===== config.mk =====
export PLATFORM = asap7
export DESIGN_NAME = alu_seq_flat
export DESIGN_NICKNAME = d
export VERILOG_FILES = /design/src/rtl/alu_seq_if.sv /design/src/rtl/alu_seq.sv /design/src/flat_wrapper.sv
export SDC_FILE = /design/constraint.sdc
export NUM_CORES = 1
export LEC_CHECK = 0
export BUFFER_PORTS_ARGS = -buffer_cell BUFx2_ASAP7_75t_R
export CORE_MARGIN = 0.5
export CORE_UTILIZATION = 25
export CORNER = TC
export CTS_CLUSTER_DIAMETER = 15
export DETAILED_ROUTE_END_ITERATION = 10
export GPL_ROUTABILITY_DRIVEN = 0
export GPL_TIMING_DRIVEN = 0
export PLACE_DENSITY = 0.41
export SETUP_SLACK_MARGIN = 30.0
export SKIP_LAST_GASP = 1
export SYNTH_ARGS = -nofsm -noshare
export SYNTH_HDL_FRONTEND = slang
export SYNTH_SLANG_ARGS = --single-unit

===== constraint.sdc =====
# times in ps, capacitances in fF
create_clock -name CLK -period 465 [get_ports CLK]
set_input_delay 93 -clock CLK [delete_from_list [all_inputs] [get_ports CLK]]
set_output_delay 93 -clock CLK [all_outputs]
set_load 2 [all_outputs]

===== src/rtl/alu_seq_if.sv =====
// Instruction-issue handshake bundle feeding the ALU sequencer.
interface alu_seq_if #(
  parameter int DW = 8
);
  logic          IN_VALID;
  logic          IN_READY;
  logic [3:0]    IN_OP;
  logic [1:0]    IN_RD;
  logic [1:0]    IN_RS;
  logic [1:0]    IN_RT;
  logic [DW-1:0] IN_IMM;

  modport master (
    output IN_VALID, IN_OP, IN_RD,
    output IN_RS, IN_RT, IN_IMM,
    input  IN_READY
  );

  modport slave (
    input  IN_VALID, IN_OP, IN_RD,
    input  IN_RS, IN_RT, IN_IMM,
    output IN_READY
  );
endinterface


===== src/rtl/alu_seq.sv =====
// Issue/writeback sequencer for the 8-bit ALU: 4-entry register file,
// one instruction in flight, IDLE -> EXEC -> WB per instruction.
module alu_seq #(
  parameter int NREG = 4,
  parameter int DW   = 8,
  parameter int CW   = 16
) (
  input  logic          CLK,
  input  logic          RST,
  alu_seq_if.slave      in_if,
  output logic          ALU_EN,
  output logic          ALU_OE,
  output logic [3:0]    ALU_OPCODE,
  output logic [DW-1:0] ALU_A,
  output logic [DW-1:0] ALU_B,
  input  logic [DW-1:0] ALU_RES,
  input  logic          ALU_CF,
  input  logic          ALU_OF,
  input  logic          ALU_SF,
  input  logic          ALU_ZF,
  output logic [3:0]    FLAGS,
  output logic          DONE,
  output logic          ERR,
  output logic [CW-1:0] RETIRED,
  input  logic [1:0]    RD_ADDR,
  output logic [DW-1:0] RD_DATA
);

  typedef enum logic [1:0] {
    IDLE,
    EXEC,
    WB
  } state_t;

  localparam logic [3:0] OP_LOADI = 4'd1;

  state_t        state;
  state_t        state_nx;
  logic [DW-1:0] regs [NREG];
  logic [3:0]    op_q;
  logic [1:0]    rd_q;
  logic [DW-1:0] imm_q;
  logic [DW-1:0] a_q;
  logic [DW-1:0] b_q;
  logic [3:0]    flags_q;
  logic [CW-1:0] ret_q;
  logic          is_alu;
  logic          illegal;
  logic          wb_ok;

  assign is_alu  = (op_q >= 4'd2) && (op_q <= 4'd7);
  assign illegal = op_q[3];
  assign wb_ok   = (state == WB) && !illegal;

  always_ff @(posedge CLK) begin
    if (RST) state <= IDLE;
    else     state <= state_nx;
  end

  // Every output is forced low while RST is high.
  always_comb begin
    state_nx        = state;
    in_if.IN_READY  = 1'b0;
    ALU_EN          = 1'b0;
    ALU_OE          = 1'b0;
    ALU_OPCODE      = '0;
    ALU_A           = '0;
    ALU_B           = '0;
    DONE            = 1'b0;
    ERR             = 1'b0;
    unique case (state)
      IDLE: begin
        in_if.IN_READY = !RST;
        if (in_if.IN_VALID) state_nx = EXEC;
      end
      EXEC: begin
        ALU_EN   = is_alu && !RST;
        state_nx = WB;
      end
      WB: begin
        DONE     = !illegal && !RST;
        ERR      = illegal && !RST;
        state_nx = IDLE;
      end
      default: state_nx = IDLE;
    endcase
    if ((state != IDLE) && is_alu && !RST) begin
      ALU_OE     = 1'b1;
      ALU_OPCODE = op_q;
      ALU_A      = a_q;
      ALU_B      = b_q;
    end
  end

  always_ff @(posedge CLK) begin
    if (RST) begin
      for (int i = 0; i < NREG; i++) regs[i] <= '0;
      op_q    <= '0;
      rd_q    <= '0;
      imm_q   <= '0;
      a_q     <= '0;
      b_q     <= '0;
      flags_q <= '0;
      ret_q   <= '0;
    end else begin
      if ((state == IDLE) && in_if.IN_VALID) begin
        op_q  <= in_if.IN_OP;
        rd_q  <= in_if.IN_RD;
        imm_q <= in_if.IN_IMM;
        a_q   <= regs[in_if.IN_RS];
        b_q   <= regs[in_if.IN_RT];
      end
      if (wb_ok) begin
        ret_q <= ret_q + 1'b1;
        if (is_alu) begin
          regs[rd_q] <= ALU_RES;
          flags_q    <= {ALU_CF, ALU_OF, ALU_SF, ALU_ZF};
        end else if (op_q == OP_LOADI) begin
          regs[rd_q] <= imm_q;
        end
      end
    end
  end

  assign FLAGS   = RST ? '0 : flags_q;
  assign RETIRED = RST ? '0 : ret_q;
  assign RD_DATA = RST ? '0 : regs[RD_ADDR];

endmodule


===== src/flat_wrapper.sv =====
// flat-port wrapper written by rule: the top's interface ports become plain ports
module alu_seq_flat 
#(
  parameter int NREG = 4,
  parameter int DW   = 8,
  parameter int CW   = 16
)
  (CLK, RST, ALU_EN, ALU_OE, ALU_OPCODE, ALU_A, ALU_B, ALU_RES, ALU_CF, ALU_OF, ALU_SF, ALU_ZF, FLAGS, DONE, ERR, RETIRED, RD_ADDR, RD_DATA, in_if_IN_VALID, in_if_IN_OP, in_if_IN_RD, in_if_IN_RS, in_if_IN_RT, in_if_IN_IMM, in_if_IN_READY);
  alu_seq_if #(.DW(DW)) in_if_i ();
  input  logic CLK;
  input  logic RST;
  output logic ALU_EN;
  output logic ALU_OE;
  output logic [3:0] ALU_OPCODE;
  output logic [DW-1:0] ALU_A;
  output logic [DW-1:0] ALU_B;
  input  logic [DW-1:0] ALU_RES;
  input  logic ALU_CF;
  input  logic ALU_OF;
  input  logic ALU_SF;
  input  logic ALU_ZF;
  output logic [3:0] FLAGS;
  output logic DONE;
  output logic ERR;
  output logic [CW-1:0] RETIRED;
  input  logic [1:0] RD_ADDR;
  output logic [DW-1:0] RD_DATA;
  input wire logic [$bits(in_if_i.IN_VALID)-1:0] in_if_IN_VALID;
  input wire logic [$bits(in_if_i.IN_OP)-1:0] in_if_IN_OP;
  input wire logic [$bits(in_if_i.IN_RD)-1:0] in_if_IN_RD;
  input wire logic [$bits(in_if_i.IN_RS)-1:0] in_if_IN_RS;
  input wire logic [$bits(in_if_i.IN_RT)-1:0] in_if_IN_RT;
  input wire logic [$bits(in_if_i.IN_IMM)-1:0] in_if_IN_IMM;
  output wire logic [$bits(in_if_i.IN_READY)-1:0] in_if_IN_READY;
  assign in_if_i.IN_VALID = in_if_IN_VALID;
  assign in_if_i.IN_OP = in_if_IN_OP;
  assign in_if_i.IN_RD = in_if_IN_RD;
  assign in_if_i.IN_RS = in_if_IN_RS;
  assign in_if_i.IN_RT = in_if_IN_RT;
  assign in_if_i.IN_IMM = in_if_IN_IMM;
  assign in_if_IN_READY = in_if_i.IN_READY;
  alu_seq #(.NREG(NREG), .DW(DW), .CW(CW)) u_core (.CLK(CLK), .RST(RST), .in_if(in_if_i), .ALU_EN(ALU_EN), .ALU_OE(ALU_OE), .ALU_OPCODE(ALU_OPCODE), .ALU_A(ALU_A), .ALU_B(ALU_B), .ALU_RES(ALU_RES), .ALU_CF(ALU_CF), .ALU_OF(ALU_OF), .ALU_SF(ALU_SF), .ALU_ZF(ALU_ZF), .FLAGS(FLAGS), .DONE(DONE), .ERR(ERR), .RETIRED(RETIRED), .RD_ADDR(RD_ADDR), .RD_DATA(RD_DATA));
endmodule

==> metrics.yaml, run 1 <==
cts_tree: "done"
gr-total-overflow: 0
io_pins: 88
tightest_slew_ps: 113
ff2ff_path_depth: 6
die_h_um: 17.3
vias: 5157
async_reset_ff_share_pct: 0
synthTopCellsByCount: "OA211x2, DFFHQNx1, NAND2x1, INVx1, NOR2x1"
die_w_um: 17.3
hold_violations: 0
cts_hold_buf: 0
rows: 60
fin_util_pct: 29.6
syn_area_um2: 66.3
grt_pass1_vias: 4828
synth.top_cell.area_share_pct: 36.9
outcome: "complete, no violations"
initial_core_util_pct: 25.3
yosys_warnings: 1
yosysUniqueCellTypes: 25
reg2reg_slack_ps: 152
required_ps: 372
grt_max_degree: 14
yosysTopAreaCell: "DFFHQNx1"
post-place-cells: 729
crit_start: "u_core.op_q[3]"
grt_pass1_wl_um: 2610
setup_violations: 0
via_per_inst: 6.92
hpwlAfterDp_um: 1350
dr.first_iter.drc_count: 133
cts_resized: 0
yosys-top-cells-area: "DFFHQNx1, OA211x2, NAND2x1"
ant_nets: 0
wl_um: 1730
antennaDiodeCount: 0
core_area_um2: 262
critical_path_class: "reg2out"
area_delta_synth_final_pct: 17.3
syn_inst: 523
cp_max_fo: 10
nNetsFinal: 655
drc_errors: 0
grt_util_all_layers_pct: 6.99
io_buffers: 86
worstSkewPairLatency_ps: 65
r2r_start: "u_core.ret_q[1]"
drive_gt1_share_pct: 43.8
yosys_register_bits: 84
final.min_clock_period_ps: 412
die_area_um2: 299
clock-root-buffer: "BUFx4"
clkSinkCount: 84
skew_ps: 5.21
cts.clk_slew.worst_paths_ps: 26
ir_drop_mv: 1.71
synth.most_common_cell: "OA211x2"
crit_end: "ALU_OPCODE[2]"
tns_ps: 0
max_clock_freq_mhz: 2430
seq_area_frac_synth_pct: 36.9
grt_setup_unrepaired: "no"
startpoint_type: "register"
drv_cap: 0
cts-buffers-inserted: 9
synth_nets: 558
syn-mean-instance-area_um2: 0.127
rr_endpoint: "u_core.ret_q[13]"
routedWlPerCell_um: 2.32
htreeDepth: 3
worstHoldPathType: "in2reg"
arrival_ps: 319
cellPowerDensity_nw_per_um2: 5730
p_total_w: 0.000446
synth_top_flop_cell: "DFFHQNx1"
cp-end-kind: "primary output"
drv_slew: 0
cts_buffer_depth: 2
cts_setup_buffers: 0
fin_cells: 745
min_period_over_period_pct: 88.5
leakagePower_nw: 68.1
slew_headroom_pct: 64.8
drtPass1Iterations: 4
==> layer usage <==
metal / up-vias / global-route usage [%] / wire length (um)
M7: - / 0 / 0
M6: 0 / 0 / 0
M5: 0 / 1.66 / 38
M4: 49 / 2.05 / 105
M3: 250 / 13.8 / 824
M2: 2838 / 16.6 / 760
M1: 2020 / - / -
==> cell usage in the layout, fill, tap and decap left out, drive strengths merged <==
master and instances:
OR2 11, DFFHQN 84, TIELO 1, INV 54
OA21 9, OAI22 32, OR3 30, NAND3 1
XOR2 7, OR4 8, AND2 12, OAI21 2
OR5 9, BUF 137, OA211 90, AO21 3
NOR2 39, NAND2 83, AND3 13
==> worst max-delay path, stage by stage, from the launching register on <==
cell and delay, ps:
DFFHQNx1 73, INVx1 18, BUFx2 33, OR4x1 42, BUFx2 42, NOR2x1 18, BUFx2 25
==> layout make-up <==
type | count | area, um2
fill | 1288 | 185
multi-input combinational | 349 | 36.7
sequential | 84 | 24.5
timing repair buffer | 86 | 6.27
tap | 120 | 3.50
buffer | 38 | 2.90
inverter | 51 | 2.23
clock buffer | 13 | 1.47
clock inverter | 3 | 0.219
tie | 1 | 0.0437
==> sequential cells by signal, indices dropped and copies added, names as in the netlist, 4 cells and up <==
signal and flops:
u_core.op_q 4, u_core.regs 32, u_core.flags_q 4, u_core.b_q 8, u_core.ret_q 16, u_core.a_q 8
u_core.imm_q 8
==> logic make-up after synthesis <==
| kind of cell | synth area share, % |
|---|---|
| xor gates and xnor gates | 1.69 |
| AOI/OAI and AO/OA | 25.0 |
| other | 0.0659 |
| and+or+nand+nor | 28.6 |
| buffers and inverters | 7.74 |
| DFF | 36.9 |
==> report_power, final <==
group	leakage, nW	total [W]	switching, W	internal (W)
registers	18.6	0.000229	0.00000624	0.000223
logic	47.4	0.0000817	0.0000460	0.0000357
clock network	2.05	0.000135	0.0000754	0.0000596
total	68.1	0.000446	0.000128	0.000318
==> stage by stage <==
| stage | worst slack [ps] | area, um2 | hold slack (ps) |
|---|---|---|---|
| 5_1_grt | 31.5 | 77.8 | 45.8 |
| 2_1_floorplan | 167 | 66.3 | 51.2 |
| 6_report | 53.5 | 77.8 | 50.1 |
| 3_5_place_dp | 96.5 | 76.1 | 52.9 |
| 4_1_cts | 47.8 | 77.8 | 47.3 |
| 3_3_place_gp | 98.1 | 76.1 | 53.0 |
==> how the worst min path moves through the flow <==
| stage | startpoint | to | slack [ps] | cells after the start |
|---|---|---|---|---|
| 4_1_cts | in_if_IN_VALID | u_core.state[0] | 47 | 2 |
| 6_report | in_if_IN_VALID | u_core.state[0] | 50 | 2 |
| 5_1_grt | in_if_IN_VALID | u_core.state[0] | 46 | 2 |
| 3_3_place_gp | u_core.regs[0][0] | u_core.regs[0][0] | 53 | 1 |
| 3_5_place_dp | u_core.regs[1][0] | u_core.regs[1][0] | 53 | 1 |
| 2_1_floorplan | u_core.regs[0][0] | u_core.regs[0][0] | 51 | 1 |
No activity file was read; power rests on OpenSTA's default activity.
==> run 2: changes to the inputs <==
--- a/config.mk
+++ b/config.mk
@@ -14,6 +14,7 @@
 export GPL_ROUTABILITY_DRIVEN = 0
 export GPL_TIMING_DRIVEN = 0
 export PLACE_DENSITY = 0.41
+export RECOVER_POWER = 100
 export SETUP_SLACK_MARGIN = 30.0
 export SKIP_LAST_GASP = 1
 export SYNTH_ARGS = -nofsm -noshare
==> metrics.yaml, run 2 (synthesis gave the netlist of run 1 again) <==
final.min_clock_period_ps: 411
hold_violations: 0
critical_path_class: "reg2out"
ant_nets: 0
max_clock_freq_mhz: 2440
gr-total-overflow: 0
post-place-cells: 729
worst_path_max_delay_cell: "DFFHQNx1"
antennaDiodeCount: 0
num-fill-cells: 1287
die_w_um: 17.3
largest_reg_flops: 32
hold_path.startpoint: "in_if_IN_VALID"
cellPowerDensity_nw_per_um2: 5750
wl_m3_um: 826
wl_m4_um: 104
startpoint_type: "register"
die_h_um: 17.3
io_pins: 88
vias: 5189
cts_resized: 0
skew_ps: 5.35
grt_pass1_wl_um: 2610
worstHoldPathType: "in2reg"
cpPeakStageDelay_ps: 73
reg2reg_slack_ps: 143
nNetsFinal: 655
wl_um: 1730
r2r_start: "u_core.op_q[1]"
rows: 60
fin_cells: 745
die_area_um2: 299
cp_cell_sequence: "INVx1, BUFx2, OR4x1, BUFx2, NOR2x1, BUFx2"
core_area_um2: 262
cts_tree: "done"
mostFrequentLayoutCell: "BUFx2"
largest_registers: "u_core.regs: 32 flops, u_core.ret_q: 16 flops"
slew_headroom_pct: 65.1
clock-root-buffer: "BUFx4"
cts.clk_slew.worst_paths_ps: 27
worstSkewPairLatency_ps: 65
via_per_inst: 6.97
ir_drop_mv: 1.71
ff2ff_path_depth: 6
regMostFlops: "u_core.regs"
outcome: "complete, no violations"
grt_setup_unrepaired: "no"
crit_path_frequent_cell: "BUFx2"
min_to: "u_core.state[0]"
drv_cap: 0
dr.first_iter.drc_count: 143
io_buffers: 86
drc_errors: 0
cts_buffer_depth: 2
grt_pass1_vias: 4828
cts_hold_buf: 0
grt_util_all_layers_pct: 6.99
setup_violations: 0
drtPass1Iterations: 4
clkSinkCount: 84
cts-buffers-inserted: 9
drv_slew: 0
area_delta_synth_final_pct: 16.7
initial_core_util_pct: 25.3
htreeDepth: 3
hold_depth: 2
arrival_ps: 318
required_ps: 372
hpwlAfterDp_um: 1350
tightest_slew_ps: 112
drive_gt1_share_pct: 43.2
tns_ps: 0
drt-m2-wl_um: 762
routedWlPerCell_um: 2.32
min_period_over_period_pct: 88.3
leakagePower_nw: 67.3
cts_setup_buffers: 0
cp_max_fo: 10
grt_max_degree: 14
cp-end-kind: "primary output"
rr_endpoint: "u_core.regs[0][3]"
final_cell_mix: "BUFx2, OA211x2, DFFHQNx1, NAND2x1, INVx1"
## run 2: cell count changes in the layout (fill, tap and decap cells not counted)
cell,change
NAND2x1,+4
NAND2x2,-4
BUFx3,-4
BUFx2,+5
BUFx6f,-1
## run 2: through the flow
stage | total power, W | cell area, um2 | setup slack [ps] | util [%] | hold slack (ps)
after floorplan | 0.000300 | 66.3 | 167 | - | 51.2
after global placement | 0.000320 | 76.1 | 98.1 | 29.0 | 53.0
after detailed placement | 0.000320 | 76.1 | 96.5 | 29.0 | 52.9
after CTS | 0.000449 | 77.8 | 47.8 | 29.6 | 47.3
after global routing | 0.000459 | 77.4 | 31.5 | 29.5 | 45.8
final | 0.000445 | 77.4 | 54.5 | 29.5 | 50.6
## run 2: area by class of cell
| class | instances | area (um2) | area share (%) |
|---|---|---|---|
| Clock buffer | 13 | 1.47 | 1.90 |
| Buffer | 38 | 2.77 | 3.58 |
| Tap cell | 120 | 3.50 | 4.52 |
| Multi-Input combinational cell | 349 | 36.4 | 47.0 |
| Inverter | 51 | 2.23 | 2.88 |
| Tie cell | 1 | 0.0437 | 0.0565 |
| Sequential cell | 84 | 24.5 | 31.6 |
| Timing Repair Buffer | 86 | 6.27 | 8.10 |
| Clock inverter | 3 | 0.219 | 0.282 |
## run 2: power by group
group / leakage, nW / switching (W) / internal (W) / total, W
sequential: 18.6 / 0.00000623 / 0.000223 / 0.000229
combinational: 46.7 / 0.0000459 / 0.0000354 / 0.0000814
clock: 2.05 / 0.0000752 / 0.0000596 / 0.000135
total: 67.3 / 0.000127 / 0.000318 / 0.000445
## run 2: worst max path at each step
stage | from | depth (start not counted) | to
final | u_core.op_q[3] | 6 | ALU_OPCODE[2]
after global routing | u_core.op_q[3] | 6 | ALU_B[7]
after global placement | RST | 6 | RD_DATA[1]
after floorplan | u_core.op_q[3] | 5 | ALU_A[0]
after detailed placement | RST | 6 | RD_DATA[2]
after CTS | u_core.op_q[3] | 6 | ALU_OPCODE[2]
## run 2: metal layers
| metal | share of wire [%] | global-route usage (%) | vias up |
|---|---|---|---|
| M6 | 0 | 0 | 0 |
| M2 | 44 | 16.6 | 2886 |
| M5 | 2.2 | 1.66 | 0 |
| M3 | 48 | 13.8 | 234 |
| M7 | 0 | 0 | - |
| M4 | 6.0 | 2.05 | 49 |
| M1 | - | - | 2020 |
## run 2: critical path: cells and delay by family, from the launching register on
kind                   cells  cell delay [ps]
buffers and inverters      4              117
AND/OR/NAND/NOR            2               60
flip-flops                 1               73
==> run 3: changes to the inputs <==
--- a/config.mk
+++ b/config.mk
@@ -6,14 +6,14 @@
 export NUM_CORES = 1
 export LEC_CHECK = 0
 export BUFFER_PORTS_ARGS = -buffer_cell BUFx2_ASAP7_75t_R
-export CORE_MARGIN = 0.5
+export CORE_MARGIN = 1
 export CORE_UTILIZATION = 25
 export CORNER = TC
 export CTS_CLUSTER_DIAMETER = 15
 export DETAILED_ROUTE_END_ITERATION = 10
 export GPL_ROUTABILITY_DRIVEN = 0
 export GPL_TIMING_DRIVEN = 0
-export PLACE_DENSITY = 0.41
+export PLACE_DENSITY_LB_ADDON = 0.05
 export RECOVER_POWER = 100
 export SETUP_SLACK_MARGIN = 30.0
 export SKIP_LAST_GASP = 1
==> metrics.yaml, run 3 (synthesis gave the netlist of run 1 again) <==
clock-root-buffer: "BUFx4"
via_per_inst: 6.80
routedWlPerCell_um: 2.43
final.min_clock_period_ps: 414
grtUsagem3_pct: 13.7
drc_errors: 0
area_delta_synth_final_pct: 17.8
grt_pass1_wl_um: 2710
dr.first_iter.drc_count: 109
cts-buffers-inserted: 9
drive_gt1_share_pct: 43.2
grt_setup_unrepaired: "no"
hpwlAfterDp_um: 1440
startpoint_type: "register"
slew_headroom_pct: 65.2
clkSinkCount: 84
mostFrequentLayoutCell: "BUFx2"
grt_util_all_layers_pct: 6.47
die_h_um: 18.3
arrival_ps: 321
design_area_um2: 78.1
ir_drop_mv: 1.79
gr-max-usage-layer: "M2"
final_cell_mix: "BUFx2, OA211x2, DFFHQNx1, NAND2x1, INVx1"
reg2reg_slack_ps: 137
drv_slew: 0
max_clock_freq_mhz: 2410
cts_setup_buffers: 0
required_ps: 372
cts_resized: 0
vias: 5068
largest_registers: "u_core.regs: 32 flops, u_core.ret_q: 16 flops"
antennaDiodeCount: 0
wl_um: 1810
min_period_over_period_pct: 89.1
nNetsFinal: 655
tightest_slew_ps: 111
tns_ps: 0
worstHoldPathType: "in2reg"
core_area_um2: 263
hold_violations: 0
die_w_um: 18.3
leakagePower_nw: 68.6
drv_cap: 0
htreeDepth: 3
grt_max_degree: 15
regMostFlops: "u_core.regs"
num-fill-cells: 1311
cts_tree: "done"
grt_pass1_vias: 4938
place_area_um2: 76.1
cellPowerDensity_nw_per_um2: 6250
cp_max_fo: 10
rows: 60
drtPass1Iterations: 4
largest_reg_flops: 32
cts.clk_slew.worst_paths_ps: 28
worstSkewPairLatency_ps: 67
m4_usage_pct: 2.05
cts_hold_buf: 0
critical_path_class: "reg2out"
fin_util_pct: 29.7
outcome: "complete, no violations"
io_pins: 88
initial_core_util_pct: 25.2
gr-total-overflow: 0
die_area_um2: 334
ant_nets: 0
skew_ps: 5.41
io_buffers: 86
cp-end-kind: "primary output"
setup_violations: 0
m2_usage_pct: 14.0
cts_buffer_depth: 2
==> run 3: final timing paths <==
| check | from | to | cells after the start |
|---|---|---|---|
| worst max-delay path | u_core.op_q[3] | ALU_A[3] | 6 |
| worst min-delay path | in_if_IN_VALID | u_core.state[0] | 2 |
| worst max register to register | u_core.op_q[1] | u_core.regs[1][6] | 6 |
| worst min register to register | u_core.regs[1][6] | u_core.regs[1][6] | 1 |
==> run 3: metal layers <==
layer / routed length [um] / vias to the layer above / part of all wire, %
M7: 0 / - / 0
M6: 0 / 0 / 0
M5: 50 / 0 / 2.8
M4: 93 / 54 / 5.1
M3: 909 / 179 / 50
M2: 756 / 2815 / 42
M1: - / 2020 / -
==> run 3: final cells by class <==
cell class,instances,area (um2),area share [%]
clock inverters,2,0.190,0.243
inverters,51,2.23,2.85
flip-flops and latches,84,24.5,31.3
plain buffers,38,2.77,3.54
tie cells,1,0.0437,0.0560
clock buffers,14,2.23,2.85
repair buffers,86,6.27,8.02
multi-input cells,349,36.4,46.6
well taps,120,3.50,4.48
==> run 3: through the flow <==
step	hold WS, ps	setup WS (ps)	total power [W]	cells
6_report	51.1	50.8	0.000488	745
5_1_grt	46.6	37.6	0.000503	745
4_1_cts	47.9	49.2	0.000494	745
3_5_place_dp	52.7	99.1	0.000322	729
3_3_place_gp	52.7	99.3	0.000321	729
2_1_floorplan	51.2	167	0.000300	523
==> run 3: critical path, stage by stage, from the launching register on <==
cell	delay (ps)
DFFHQNx1	72
INVx1	18
BUFx2	33
OR4x1	43
BUFx2	44
NOR2x1	16
BUFx2	24
==> run 3: report_power, final <==
group           total, W  internal [W]  switching (W)  leakage [nW]
sequential      0.000229      0.000222     0.00000618          18.6
clock           0.000178     0.0000967      0.0000808          3.32
combinational  0.0000820     0.0000355      0.0000465          46.7
total           0.000488      0.000355       0.000133          68.6
